<file path="config.mk">
export PLATFORM = asap7
export DESIGN_NAME = rs_syndrome_buffer_flat
export DESIGN_NICKNAME = d
export VERILOG_FILES = /design/src/rtl/rs_syndrome_buffer_pkg.sv /design/src/rtl/rs_syndrome_buffer_if.sv /design/src/rtl/rs_syndrome_buffer_gf_mul.sv /design/src/rtl/rs_syndrome_buffer.sv /design/src/flat_wrapper.sv
export SDC_FILE = /design/constraint.sdc
export NUM_CORES = 1
export LEC_CHECK = 0
export BUFFER_PORTS_ARGS = -buffer_cell BUFx2_ASAP7_75t_R
export CORE_ASPECT_RATIO = 1.75
export CORE_MARGIN = 1
export CORE_UTILIZATION = 50
export CORNER = BC
export DETAILED_ROUTE_END_ITERATION = 7
export PLACE_DENSITY = 0.72
export SETUP_SLACK_MARGIN = 15.0
export SYNTH_ARGS = -nofsm -noshare
export SYNTH_HDL_FRONTEND = slang
export SYNTH_SLANG_ARGS = --single-unit
</file>
<file path="constraint.sdc">
# times in ps, capacitances in fF
create_clock -name clk -period 239 [get_ports clk]
set_clock_uncertainty 15 [all_clocks]
set_input_delay 23.9 -clock clk [delete_from_list [all_inputs] [get_ports clk]]
set_output_delay 23.9 -clock clk [all_outputs]
set_load 3 [all_outputs]
</file>
<file path="src/rtl/rs_syndrome_buffer_pkg.sv">
// Shared constants, state encoding and GF(2^8) helpers for the RS syndrome buffer.
package rs_pkg;

    localparam int         SYM_W             = 8;
    localparam logic [8:0] PRIM_POLY_DEFAULT = 9'h11D;

    typedef enum logic [1:0] {
        ST_IDLE,
        ST_LOAD,
        ST_CHECK,
        ST_OUTPUT
    } state_e;

    // Multiply by alpha (0x02) with reduction by the field polynomial.
    function automatic logic [SYM_W-1:0] gf_xtime(input logic [SYM_W-1:0] a,
                                                  input logic [8:0]       poly);
        logic [8:0] t;
        t = {a, 1'b0};
        if (t[8]) begin
            t = t ^ poly;
        end
        return t[SYM_W-1:0];
    endfunction

    // Constant alpha^j, evaluated at elaboration time for the syndrome multipliers.
    function automatic logic [SYM_W-1:0] gf_pow_alpha(input int         j,
                                                      input logic [8:0] poly = PRIM_POLY_DEFAULT);
        logic [SYM_W-1:0] r;
        r = 8'h01;
        for (int k = 0; k < j; k++) begin
            r = gf_xtime(r, poly);
        end
        return r;
    endfunction

endpackage

</file>
<file path="src/rtl/rs_syndrome_buffer_if.sv">
// Symbol-in / symbol-out stream plus status bus of the RS syndrome buffer.
interface rs_syndrome_buffer_if #(
    parameter int NSYM = 7
);
    import rs_pkg::*;

    logic                   start;
    logic [SYM_W-1:0]       codeword_in;
    logic                   valid_in;
    logic                   last_in;
    logic                   in_ready;
    logic [SYM_W-1:0]       codeword_out;
    logic                   valid_out;
    logic                   last_out;
    logic                   out_ready;
    logic [NSYM*SYM_W-1:0]  syndromes;
    logic                   err_detected;
    logic                   overflow;
    logic [7:0]             frame_len;
    logic                   done;

    // Producer/consumer side.
    modport master (
        output start, codeword_in, valid_in, last_in, out_ready,
        input  in_ready, codeword_out, valid_out, last_out,
               syndromes, err_detected, overflow, frame_len, done
    );

    // Buffer side.
    modport slave (
        input  start, codeword_in, valid_in, last_in, out_ready,
        output in_ready, codeword_out, valid_out, last_out,
               syndromes, err_detected, overflow, frame_len, done
    );

endinterface

</file>
<file path="src/rtl/rs_syndrome_buffer_gf_mul.sv">
// Combinational GF(2^8) multiplier: carry-less product reduced by PRIM_POLY.
module gf_mul
    import rs_pkg::*;
#(
    parameter logic [8:0] PRIM_POLY = PRIM_POLY_DEFAULT
) (
    input  logic [SYM_W-1:0] a_i,
    input  logic [SYM_W-1:0] b_i,
    output logic [SYM_W-1:0] p_o
);

    // MSB-first shift-and-add: acc = acc*alpha, then add a when the b bit is set.
    always_comb begin
        logic [SYM_W-1:0] acc;
        acc = '0;
        for (int i = SYM_W - 1; i >= 0; i--) begin
            acc = gf_xtime(acc, PRIM_POLY);
            if (b_i[i]) begin
                acc = acc ^ a_i;
            end
        end
        p_o = acc;
    end

endmodule

</file>
<file path="src/rtl/rs_syndrome_buffer.sv">
// Stores one RS codeword frame, computes NSYM syndromes on the fly (Horner,
// fcr = 0, alpha = 0x02), flags nonzero syndromes and replays the frame.
module rs_syndrome_buffer
    import rs_pkg::*;
#(
    parameter int         NSYM      = 7,
    parameter int         MAX_CW    = 32,
    parameter logic [8:0] PRIM_POLY = PRIM_POLY_DEFAULT
) (
    input logic                 clk,
    input logic                 rst,
    rs_syndrome_buffer_if.slave bus
);

    localparam int         AW        = (MAX_CW > 1) ? $clog2(MAX_CW) : 1;
    localparam logic [7:0] MAX_CW_U8 = 8'(MAX_CW);

    state_e           state_q, state_d;
    logic [7:0]       wr_idx_q, wr_idx_d;
    logic [7:0]       rd_idx_q, rd_idx_d;
    logic [7:0]       frame_len_q, frame_len_d;
    logic             overflow_q, overflow_d;
    logic             err_q, err_d;
    logic             done_q, done_d;
    logic [SYM_W-1:0] synd_q   [NSYM];
    logic [SYM_W-1:0] synd_d   [NSYM];
    logic [SYM_W-1:0] synd_mul [NSYM];
    logic [SYM_W-1:0] buf_q    [MAX_CW];

    logic                  in_accept;
    logic                  out_accept;
    logic                  buf_we;
    logic                  last_beat;
    logic                  any_synd;
    logic [NSYM*SYM_W-1:0] synd_flat;

    // One multiplier per syndrome, each by its own constant alpha^j.
    for (genvar j = 0; j < NSYM; j++) begin : g_synd
        localparam logic [SYM_W-1:0] ALPHA_J = gf_pow_alpha(j, PRIM_POLY);
        gf_mul #(.PRIM_POLY(PRIM_POLY)) u_mul (
            .a_i (synd_q[j]),
            .b_i (ALPHA_J),
            .p_o (synd_mul[j])
        );
    end

    // Flatten syndromes onto the bus and reduce them to a single error flag.
    always_comb begin
        synd_flat = '0;
        any_synd  = 1'b0;
        for (int j = 0; j < NSYM; j++) begin
            synd_flat[j*SYM_W +: SYM_W] = synd_q[j];
            any_synd                    = any_synd | (|synd_q[j]);
        end
    end

    assign in_accept  = (state_q == ST_LOAD) && bus.valid_in;
    assign out_accept = (state_q == ST_OUTPUT) && bus.out_ready;
    assign last_beat  = (rd_idx_q == frame_len_q - 8'd1);

    // Next-state and datapath update for the load/check/replay sequence.
    always_comb begin
        // NOTE: every variable gets a default first so no path leaves it unassigned (no latches).
        state_d     = state_q;
        wr_idx_d    = wr_idx_q;
        rd_idx_d    = rd_idx_q;
        frame_len_d = frame_len_q;
        overflow_d  = overflow_q;
        err_d       = err_q;
        done_d      = 1'b0;
        synd_d      = synd_q;
        buf_we      = 1'b0;

        case (state_q)
            ST_IDLE: begin
                if (bus.start) begin
                    state_d     = ST_LOAD;
                    wr_idx_d    = '0;
                    frame_len_d = '0;
                    overflow_d  = 1'b0;
                    err_d       = 1'b0;
                    for (int j = 0; j < NSYM; j++) begin
                        synd_d[j] = '0;
                    end
                end
            end
            ST_LOAD: begin
                if (in_accept) begin
                    // Dropped symbols still enter the syndromes so the error flag sees them.
                    for (int j = 0; j < NSYM; j++) begin
                        synd_d[j] = synd_mul[j] ^ bus.codeword_in;
                    end
                    if (wr_idx_q < MAX_CW_U8) begin
                        buf_we   = 1'b1;
                        wr_idx_d = wr_idx_q + 8'd1;
                    end else begin
                        overflow_d = 1'b1;
                    end
                    if (bus.last_in) begin
                        state_d = ST_CHECK;
                    end
                end
            end
            ST_CHECK: begin
                frame_len_d = wr_idx_q;
                err_d       = any_synd;
                rd_idx_d    = '0;
                state_d     = ST_OUTPUT;
            end
            ST_OUTPUT: begin
                if (out_accept) begin
                    if (last_beat) begin
                        state_d = ST_IDLE;
                        done_d  = 1'b1;
                    end else begin
                        rd_idx_d = rd_idx_q + 8'd1;
                    end
                end
            end
            default: state_d = ST_IDLE;
        endcase
    end

    // FSM state register.
    always_ff @(posedge clk) begin
        // NOTE: sequential state uses non-blocking assignments so all registers update together.
        if (rst) begin
            state_q <= ST_IDLE;
        end else begin
            state_q <= state_d;
        end
    end

    // Counters, flags and syndrome registers.
    always_ff @(posedge clk) begin
        if (rst) begin
            wr_idx_q    <= '0;
            rd_idx_q    <= '0;
            frame_len_q <= '0;
            overflow_q  <= 1'b0;
            err_q       <= 1'b0;
            done_q      <= 1'b0;
            for (int j = 0; j < NSYM; j++) begin
                synd_q[j] <= '0;
            end
        end else begin
            wr_idx_q    <= wr_idx_d;
            rd_idx_q    <= rd_idx_d;
            frame_len_q <= frame_len_d;
            overflow_q  <= overflow_d;
            err_q       <= err_d;
            done_q      <= done_d;
            synd_q      <= synd_d;
        end
    end

    // Symbol store.
    always_ff @(posedge clk) begin
        // NOTE: the buffer is not reset; it is only read after being written in the same frame.
        if (buf_we) begin
            buf_q[wr_idx_q[AW-1:0]] <= bus.codeword_in;
        end
    end

    assign bus.in_ready     = (state_q == ST_LOAD);
    assign bus.valid_out    = (state_q == ST_OUTPUT);
    assign bus.codeword_out = (state_q == ST_OUTPUT) ? buf_q[rd_idx_q[AW-1:0]] : '0;
    assign bus.last_out     = (state_q == ST_OUTPUT) && last_beat;
    assign bus.syndromes    = synd_flat;
    assign bus.err_detected = err_q;
    assign bus.overflow     = overflow_q;
    assign bus.frame_len    = frame_len_q;
    assign bus.done         = done_q;

endmodule
</file>
<file path="src/flat_wrapper.sv">
// flat-port wrapper written by rule: the top's interface ports become plain ports
module rs_syndrome_buffer_flat import rs_pkg::*;
#(
    parameter int         NSYM      = 7,
    parameter int         MAX_CW    = 32,
    parameter logic [8:0] PRIM_POLY = PRIM_POLY_DEFAULT
)
  (clk, rst, bus_start, bus_codeword_in, bus_valid_in, bus_last_in, bus_out_ready, bus_in_ready, bus_codeword_out, bus_valid_out, bus_last_out, bus_syndromes, bus_err_detected, bus_overflow, bus_frame_len, bus_done);
  rs_syndrome_buffer_if #(.NSYM(NSYM)) bus_i ();
  input logic clk;
  input logic rst;
  input wire logic [$bits(bus_i.start)-1:0] bus_start;
  input wire logic [$bits(bus_i.codeword_in)-1:0] bus_codeword_in;
  input wire logic [$bits(bus_i.valid_in)-1:0] bus_valid_in;
  input wire logic [$bits(bus_i.last_in)-1:0] bus_last_in;
  input wire logic [$bits(bus_i.out_ready)-1:0] bus_out_ready;
  output wire logic [$bits(bus_i.in_ready)-1:0] bus_in_ready;
  output wire logic [$bits(bus_i.codeword_out)-1:0] bus_codeword_out;
  output wire logic [$bits(bus_i.valid_out)-1:0] bus_valid_out;
  output wire logic [$bits(bus_i.last_out)-1:0] bus_last_out;
  output wire logic [$bits(bus_i.syndromes)-1:0] bus_syndromes;
  output wire logic [$bits(bus_i.err_detected)-1:0] bus_err_detected;
  output wire logic [$bits(bus_i.overflow)-1:0] bus_overflow;
  output wire logic [$bits(bus_i.frame_len)-1:0] bus_frame_len;
  output wire logic [$bits(bus_i.done)-1:0] bus_done;
  assign bus_i.start = bus_start;
  assign bus_i.codeword_in = bus_codeword_in;
  assign bus_i.valid_in = bus_valid_in;
  assign bus_i.last_in = bus_last_in;
  assign bus_i.out_ready = bus_out_ready;
  assign bus_in_ready = bus_i.in_ready;
  assign bus_codeword_out = bus_i.codeword_out;
  assign bus_valid_out = bus_i.valid_out;
  assign bus_last_out = bus_i.last_out;
  assign bus_syndromes = bus_i.syndromes;
  assign bus_err_detected = bus_i.err_detected;
  assign bus_overflow = bus_i.overflow;
  assign bus_frame_len = bus_i.frame_len;
  assign bus_done = bus_i.done;
  rs_syndrome_buffer #(.NSYM(NSYM), .MAX_CW(MAX_CW), .PRIM_POLY(PRIM_POLY)) u_core (.clk(clk), .rst(rst), .bus(bus_i));
endmodule
</file>
Yosys cells after proc, flatten, opt, wreduce, memory -nomap -nowiden:

Memories as Yosys holds them, arrays and structs flattened. A register that Yosys moved wholly into a read port is not among the register bits.
Cells that the tools add are included.
Widths: inputs -> output; s select.

* register bits: 85
* memory bits (writable): 256
* output and inout bits: 78
* word-level logic and storage cells: 140
* memories: 1

Memories
* u_core.buf_q: depth 32, width 8, rd ports 1, clocked after memory_dff 1, wr ports 1, RTL line rs_syndrome_buffer.sv:28 `logic [SYM_W-1:0] buf_q [MAX_CW];`

* $add $sub $neg: 3
* order comparisons: 1
* equality and inequality tests: 12
* mux-type cells: 52
* bitwise operators: 36
* reductions and logical operators: 21

Operators by type and width (number)
* $mux 5: 23
* $mux 56: 2
* $pmux 56 s2: 1
* $not 4->4: 21
* $reduce_or 8->1: 7
* $xor 8x8->8: 7
* $mux 8: 6
* $pmux 8 s2: 3
* $add 8x1->8 const B: 2
* $mux 2: 5
* $mux 1: 9
* $eq 8x8->1: 1
* $lt 8x6->1 const B: 1
* $ne 2x1->1 const B: 4
* $ne 2x2->1 const B: 4
* $pmux 2 s4: 1
* $reduce_and 4->1: 2
* $sub 8x1->8 const B: 1
* $or 1x1->1: 6
* $reduce_and 3->1: 2
* $reduce_bool 2->1: 3
* $reduce_and 5->1: 1
* $eq 2x2->1 const B: 2
* $pmux 1 s2: 2
* 6 further kinds: 9

Longest topological paths before layout:

Gate-level depths: netlist (run 1).

* word-level depth: 15
* depth in mapped cells: 9
* mapped depth without buffers: 6

Cells and area by module:

From an unflattened synthesis (run 1), not the netlist that was laid out.

* cell total of the unflattened synthesis: 3099
* area total of the unflattened synthesis: 383.221 µm²

By module, submodules not included
* rs_syndrome_buffer: instances 1, cells an instance 2031, area an instance 249.639 µm²
* gf_mul at u_core.g_synd[1].u_mul ...: instances 6, cells an instance 152, area an instance 19.056 µm²
* gf_mul at u_core.g_synd[0].u_mul: instances 1, cells an instance 156, area an instance 19.246 µm²

Worst setup path before layout (run 1):

Ideal clock, no wire load.

* kind: register to register
* start: reg u_core.frame_len_q[0], in the netlist u_core.bus.frame_len[0]
* end: reg with a tool-made name
* arrival time: 214.2 ps
* data required time: 208.7 ps
* slack: -5.5 ps
* stages on the path, launching flop included: 9
* period minus slack after synthesis: 244.5 ps
* cell sequence: DFFHQNx1 -> BUFx6f -> AND5x1 -> XNOR2x2 -> NAND3x1 -> OR5x1 -> BUFx6f -> AND5x1 -> OA21x2

RTL lines
* start: declaration: RTL line rs_syndrome_buffer.sv:21 `logic [7:0] frame_len_q, frame_len_d;`
* start signal: assignment: RTL line rs_syndrome_buffer.sv:149 `frame_len_q <= frame_len_d;`

==> metrics, run 1 <==
outcome complete, but fails checks; Ant. Diodes 0; area of the multi-input gates between 100 and 150 µm²; effective utilization at floorplan between 50% and 60%; input/output buffers 91; Num CTS Buffers 18; area growth from synthesis to layout 17.6%; io pins 92; setup TNS after final layout -1417 ps; WL final 6.50 mm; Final ANT Viol Nets 0; Remaining DRCs 0; startpoint types flop; Clk pwr share between 30 and 40%; Worst EP required approximately 200 ps; Rows ~110; initial drt markers about 380; Critical Path Most Common Cell OR3x1; RePlAce Congestion around 0.56; crit-path max FO 18; Post-DP Area roughly 280 µm²; leading area contributor after synthesis DFFHQNx1; fin util 59.2%; Worst IR Drop VDD 0.00826 V; RSZ-0062 raised after global routing yes; P per Cell Area between 15,000 and 20,000 nW/µm²; largest cells by area after synthesis DFFHQNx1 (38%), AO21x1 (9.7%), NOR2x1 (8.1%); CP cell instances BUFx6f > BUFx4f > NAND2x1 > OA211x2 > OR3x1 > AND3x1 > OR3x1 > AND3x2 > BUFx2; final worst path period share 141%; placed cells about 2,400; slowest stage delay, CP approximately 55 ps; min-delay src rst; failing checks negative setup slack; H-Tree Level Count 1; die height approximately 32 µm; Clock Tree Root BUFx8; Yosys reg bits about 350; Switching Share a little over a quarter; cell leakage power 0.240 µW; Seq/Total Area, Yosys a little under two fifths; Flop pwr share ~48%; first-pass GRT wire length between 9 and 10 mm; CP arrival 298 ps; Final Critical Period around 340 ps; Final Slew Violations 0; Worst Hold Path Cells 6; XOR/XNOR share of the synthesized area 6.78%; Final WS setup -97.9 ps; Worst-Margin Slew 94.6 ps; Final Cell Area 310 µm²; latest clock arrival within the worst-skew pair roughly 67 ps; DIE WIDTH between 15 and 20 µm; Vias/cell roughly 7.6; endpoints failing hold 0; via count 19,200; DP HPWL between 4 and 5 mm; Simple-Gate Fraction of Synth Area 24.9%; synth warn 1; # nets final about 2,300; power share of the combinational group ~22%; hold_ws ~2.7 ps; Core Footprint 523 µm²; Worst Setup Path Type reg2out; Pint between 3000 and 4000 µW; Sink Count between 300 and 400; CP max stage cell DFFHQNx3; GRT Util Overall between 10% and 20%; Setup-failing EPs final 72; largest net degree at the start of global routing 36; Cells after Synth approximately 2,100; grt ovf 0; share of cells above drive strength 1 39.0%; Peak Freq 2970 MHz; clock-pin slew on the worst setup and hold paths between 15 and 20 ps; drt first pass iters 4; Non-Filler Instances between 2,000 and 3,000; Wirelength per Cell 2.56 µm; post-synthesis compound-gate area fraction between 20% and 30%; Mean Syn Cell Area about 0.12 µm²; worst r2r path cells 11; r2r setup slk -39 ps; CTS tree done; slew margin rel. just over 70%; Synth Cell Area 263 µm²; CP Capture Type output port; Bufs on Longest Clock Path 3; reg2reg start u_core.bus.frame_len[0]$_SDFFE_PP0P_; Yosys cell types 41; net count after synthesis 2,123; Die Area 626 µm²; max cap viols 0; worst hold path type in2reg; share of the synthesized area in the top cell type about two fifths; WHS Endpoint u_core.bus.syndromes[22]$_SDFFE_PP0P_; adder and majority gate portion of the synthesized area 0%; switching power ~1400 µW; number of global-route vias before repair about 17,000; Fillers roughly 2,500; register area just over 100 µm²; largest family of logic cells by synthesized area simple AND/OR/NAND/NOR gates
[cells in the final DEF (no fill, tap or decap), types with 13 or more instances in the layout]
cell,instances
OA21x2,41
NOR2x1,155
AO21x1,291
BUFx2,118
BUFx16f,16
AND3x4,13
BUFx3,131
OA211x2,131
INVx1,221
XNOR2x2,90
BUFx12f,25
OR3x1,88
AND2x4,17
NOR2x2,92
BUFx6f,62
NAND2x1,128
DFFHQNx1,341
AO32x1,22
AND3x1,94
XOR2x2,17
NAND2x2,15
AND2x2,56
BUFx4f,13
[through the flow]
step,setup slack [ps],total power [µW]
5_1_grt,-105,5210
4_1_cts,-96.1,4990
3_3_place_gp,-26.3,3410
6_report,-97.9,5120
3_5_place_dp,-25.9,3420
2_1_floorplan,1.95,3290
[registers in the layout (all words and copies together), names as in the netlist, named ones only]
register / cells
u_core.buf_q: 256
u_core.bus.done: 1
u_core.bus.err_detected: 1
u_core.bus.frame_len: 8
u_core.bus.overflow: 1
u_core.bus.syndromes: 56
u_core.rd_idx_q: 8
u_core.state_q: 2
u_core.wr_idx_q: 8
[worst max path at each step]
stage	end	slack, ps	depth (start not counted)
after detailed placement	bus_codeword_out[7]	-26	9
after global placement	bus_codeword_out[7]	-26	9
after floorplan	flop	2	8
after CTS	bus_codeword_out[4]	-96	9
after global routing	bus_codeword_out[4]	-105	9
final	bus_codeword_out[2]	-98	9
[worst max-delay path, delay by kind of cell, from the launching register on]
kind	cells	cell delay [ps]
flops	1	55
simple gates	5	78
buf+inv	3	62
compound gates	1	26
[cell type report]
cell class                      count  share of cell area (%)
Sequential cell                   346                    32.6
Multi-Input combinational cell   1360                    47.5
Timing Repair Buffer              349                    12.1
Tap cell                          224                    2.11
Inverter                          228                    3.32
Clock buffer                       24                    2.08
Clock inverter                      6                   0.250
[power by group through the flow]
stage	clock network (µW)	logic [µW]	registers (µW)
finish	1560	1120	2450
global placement	0	900	2510
floorplan	0	793	2490
CTS	1560	991	2440
detailed placement	0	905	2520
global route	1610	1150	2450
[kinds of logic after synthesis]
logic type	count (synthesis)
compound gates	524
xor+xnor	111
buf+inv	411
flops	346
simple gates	717
[cell usage after synthesis]
cell and n:
OR3x1 90, BUFx2 142, OA21x2 41, NOR3x1 3, NOR2x2 2, BUFx4f 3, XOR2x2 17, AND4x1 14
BUFx3 17, AND5x2 4, OA211x2 131, AND5x1 9, AND2x4 2, XOR2x1 1, INVx2 4, OAI21x1 4
OAI22x1 12, BUFx6f 21, OA31x2 3, OR5x1 7, AND4x2 1, AOI21x1 5, AO21x1 291, NAND3x1 5
AO31x2 5, NOR2x1 243, INVx1 224, AOI211x1 3, AND3x1 112, DFFHQNx1 346, AOI22x1 4, OR2x2 4
AO211x2 2, NAND2x1 143, XNOR2x1 3, AND3x4 3, XNOR2x2 90, OR4x1 5, AO32x1 22, AND2x2 70
AO221x1 1
[what timing repair did]
item                                    4_1_cts  5_1_grt
gates cloned                                  7       26
setup buffers                                32       40
endpoints found under the setup margin       77      298
pin swaps                                    49       73
hold buffers                                 28        0
gates resized for setup                     157      169
hold endpoints to repair                    110        0
[per-layer routing]
layer	global-route usage, %	vias up	wire length [µm]	share of wire (%)
M4	2.04	99	564	8.7
M7	0	-	0	0
M6	0	0	0	0
M1	-	7355	-	-
M3	27.6	1037	3700	57
M5	2.13	0	157	2.4
M2	23.6	10700	2080	32
Power figures use the tool's default switching activity.
==> run 2, diff against run 1 <==
--- a/config.mk
+++ b/config.mk
@@ -11,8 +11,10 @@
 export CORE_UTILIZATION = 50
 export CORNER = BC
 export DETAILED_ROUTE_END_ITERATION = 7
-export PLACE_DENSITY = 0.72
+export PLACE_DENSITY = 0.71
 export SETUP_SLACK_MARGIN = 15.0
 export SYNTH_ARGS = -nofsm -noshare
 export SYNTH_HDL_FRONTEND = slang
+export SYNTH_HIERARCHICAL = 1
+export SYNTH_MINIMUM_KEEP_SIZE = 0
 export SYNTH_SLANG_ARGS = --single-unit
==> run 2 against run 1 <==
  * The flow still finishes with violations (negative setup slack)
  * Global-route usage decreased by 0.41 points
  * Sequential cell count stayed put
  * Register-to-register slack worse by 8 ps
  * Clock power rose by 9.6%
  * Synthesized area grew 46%
  * Total power rose to 3.3 times the previous value
  * Combinational power rose to 11 times the previous value
  * Non-clock buffer count is 93 higher
  * Worst setup slack lost 8.9 ps
  * Via count rose by 35%
  * First-iteration DRC count is 27% higher
  * Hold slack improved by 3.1 ps
  * Critical path type unchanged
==> metrics, run 2 <==
P per Cell Area 39,000 nW/µm² (was 16,500 nW/µm²); DR WL M3 5.11 mm (was 3.70 mm); Final Critical Period 346 ps (was 337 ps); Yosys reg bits 346 (unchanged); fin util 57.6% (was 59.2%); M2 Wirelength 2.85 mm (was 2.08 mm); placed cells 3,652 (was 2,374); max cap viols 0 (unchanged); synth warn 40 (was 1); via count 26,000 (was 19,200); Synth Cell Area 383 µm² (was 263 µm²); Remaining DRCs 0 (unchanged); Mean Syn Cell Area 0.124 µm² (was 0.125 µm²); DIE WIDTH 22.9 µm (was 19.3 µm); min-delay src bus_out_ready (was rst); WHS Endpoint u_core/bus.done$_SDFF_PP0_ (was u_core.bus.syndromes[22]$_SDFFE_PP0P_); Core Footprint 762 µm² (was 523 µm²); initial drt markers 486 (was 384); Cells after Synth 3,099 (was 2,109); drt first pass iters 4 (unchanged); r2r setup slk -47 ps (was -39 ps); io pins 92 (unchanged); failing checks negative setup slack (unchanged); share of cells above drive strength 1 45.7% (was 39.0%); worst reg2reg path endpoint u_core/bus.syndromes[52]$_SDFFE_PP0P_; endpoints failing hold 0 (unchanged); count leader, synth XNOR2x2 (was DFFHQNx1); Final Slew Violations 0 (unchanged); setup TNS after final layout -2355 ps (was -1417 ps); worst hold path type in2reg (unchanged); Rows 135 (was 112); largest net degree at the start of global routing 58 (was 36); Worst Hold Path Cells 6 (unchanged); area growth from synthesis to layout 14.5% (was 17.6%); M4 wire len 509 µm (was 564 µm); most frequent cells in the layout XNOR2x2 (421), DFFHQNx1 (341), AND2x2 (321) (was DFFHQNx1 (341), AO21x1 (291), INVx1 (221)); Post-synth top cells XNOR2x2 (421), AND2x2 (353), DFFHQNx1 (346), NOR2x1 (310), AO21x1 (266) (was DFFHQNx1 (346), AO21x1 (291), NOR2x1 (243), INVx1 (224), NAND2x1 (143)); Final WS setup -107 ps (was -97.9 ps); Worst-Margin Slew 132 ps (was 94.6 ps); leading cell type in the layout, fill and taps excluded XNOR2x2 (was DFFHQNx1); CP Capture Type output port (unchanged); Bufs on Longest Clock Path 3 (unchanged); latest clock arrival within the worst-skew pair 69 ps (was 67 ps); GRT Util Overall 11.2% (was 11.6%); first-pass GRT wire length 12.8 mm (was 9.15 mm); Wirelength per Cell 2.27 µm (was 2.56 µm); startpoint types flop (unchanged); DP HPWL 6.17 mm (was 4.21 mm); Ant. Diodes 0 (unchanged); Sink Count 346 (unchanged); # nets final 3,552 (was 2,317); CTS tree done (unchanged); Worst IR Drop VDD 0.0150 V (was 0.00826 V); Die Area 885 µm² (was 626 µm²); RSZ-0062 raised after global routing yes (unchanged); Clock Tree Root BUFx8 (unchanged); clock-pin slew on the worst setup and hold paths 16 ps (about the same); Yosys cell types 40 (was 41); ys async rst share 0% (unchanged); grt ovf 0 (unchanged); Num CTS Buffers 18 (unchanged); Seq/Total Area, Yosys 26.3% (was 38.3%); worst r2r path cells 12 (was 11); Peak Freq 2890 MHz (was 2970 MHz); largest cells by area after synthesis DFFHQNx1 (26%), XNOR2x2 (18%), AND2x2 (8.1%) (was DFFHQNx1 (38%), AO21x1 (9.7%), NOR2x1 (8.1%)); Setup-failing EPs final 74 (was 72); Worst Setup Path Type reg2out (unchanged); number of global-route vias before repair 24,600 (was 17,100); Final ANT Viol Nets 0 (unchanged); H-Tree Level Count 1 (unchanged); Worst EP required 200 ps (about the same); leading area contributor after synthesis DFFHQNx1 (unchanged); Vias/cell 6.80 (was 7.56); WL final 8.66 mm (was 6.50 mm); input/output buffers 91 (unchanged); cell leakage power 0.350 µW (was 0.240 µW); final worst path period share 145% (was 141%); CP arrival 307 ps (was 298 ps); share of the synthesized area in the top cell type 26.3% (was 38.3%); Non-Filler Instances 3,820 (was 2,537); slew margin rel. 58.6% (was 70.4%); hold_ws 5.73 ps (was 2.67 ps); reg2reg start u_core/bus.syndromes[50]$_SDFFE_PP0P_ (was u_core.bus.frame_len[0]$_SDFFE_PP0P_); effective utilization at floorplan 50.3% (was 50.4%); crit-path max FO 10 (was 18); Main synth FF type DFFHQNx1 (unchanged); die height 38.6 µm (was 32.4 µm); outcome complete, but fails checks (unchanged); max FFs per register 256 (unchanged); RePlAce Congestion 0.570 (was 0.557)
-- run 2: cell type report --
cell class                      count  area (µm²)
Fill cell                        3818         323
Multi-Input combinational cell   2284         258
Sequential cell                   346         101
Timing Repair Buffer              442        43.6
Inverter                          243        11.3
Tie cell                          203        8.88
Tap cell                          270        7.87
Clock buffer                       25        7.19
Clock inverter                      7        1.40
-- run 2: layer usage --
layer / vias up / GRT usage, % / share of wire [%]
M4: 97 / 1.22 / 5.9
M1: 10300 / - / -
M5: 2 / 1.94 / 2.1
M3: 1107 / 28.3 / 59
M2: 14400 / 21.6 / 33
M7: - / 0 / 0
M6: 0 / 0 / 0.012
-- run 2: cell families after synthesis --
logic type	synth area share [%]
AO/OA/AOI/OAI	13.9
other	0.0228
AND/OR/NAND/NOR	27.8
XOR/XNOR	24.1
buffers and inverters	7.85
flip-flops	26.3
-- run 2: report_power, final --
| part | internal [µW] | total [µW] | switching (µW) |
|---|---|---|---|
| clock network | 881 | 1710 | 827 |
| registers | 2550 | 2720 | 175 |
| logic | 8170 | 12700 | 4530 |
| total | 11600 | 17100 | 5530 |
-- run 2: critical path, stage by stage, from the launching register on --
cell and delay, ps:
DFFHQNx3 59, BUFx6f 23, BUFx6f 18, NAND2x1 6
OA211x2 25, OR3x1 24, AND3x1 14, OR3x1 27
AND3x2 17, BUFx2 16
-- run 2: per-stage QoR --
step           total power (µW)  area (µm²)  setup slack [ps]
2_1_floorplan             13800         398             -58.7
3_3_place_gp              14800         410             -40.7
3_5_place_dp              14900         410             -41.5
4_1_cts                   16800         429              -106
5_1_grt                   17600         439              -115
6_report                  17100         439              -107
-- run 2: worst max path at each step --
stage                                               start                                     to  slack [ps]  depth (start not counted)
detailed placement  u_core/bus.syndromes[50]$_SDFFE_PP0P_  u_core/bus.syndromes[52]$_SDFFE_PP0P_         -41                         12
global route                                         flop                    bus_codeword_out[1]        -115                          9
floorplan           u_core/bus.syndromes[23]$_SDFFE_PP0P_  u_core/bus.syndromes[20]$_SDFFE_PP0P_         -59                         13
finish                                               flop                    bus_codeword_out[3]        -107                          9
global placement    u_core/bus.syndromes[23]$_SDFFE_PP0P_  u_core/bus.syndromes[20]$_SDFFE_PP0P_         -41                         12
CTS                                                  flop                    bus_codeword_out[1]        -106                          9
-- run 2: repair_timing --
item	4_1_cts	5_1_grt
setup buffers	55	31
endpoints found under the setup margin	238	169
hold buffers	28	0
gates cloned	4	18
pin swaps	96	86
resized for setup	47	145
hold endpoints to repair	104	0
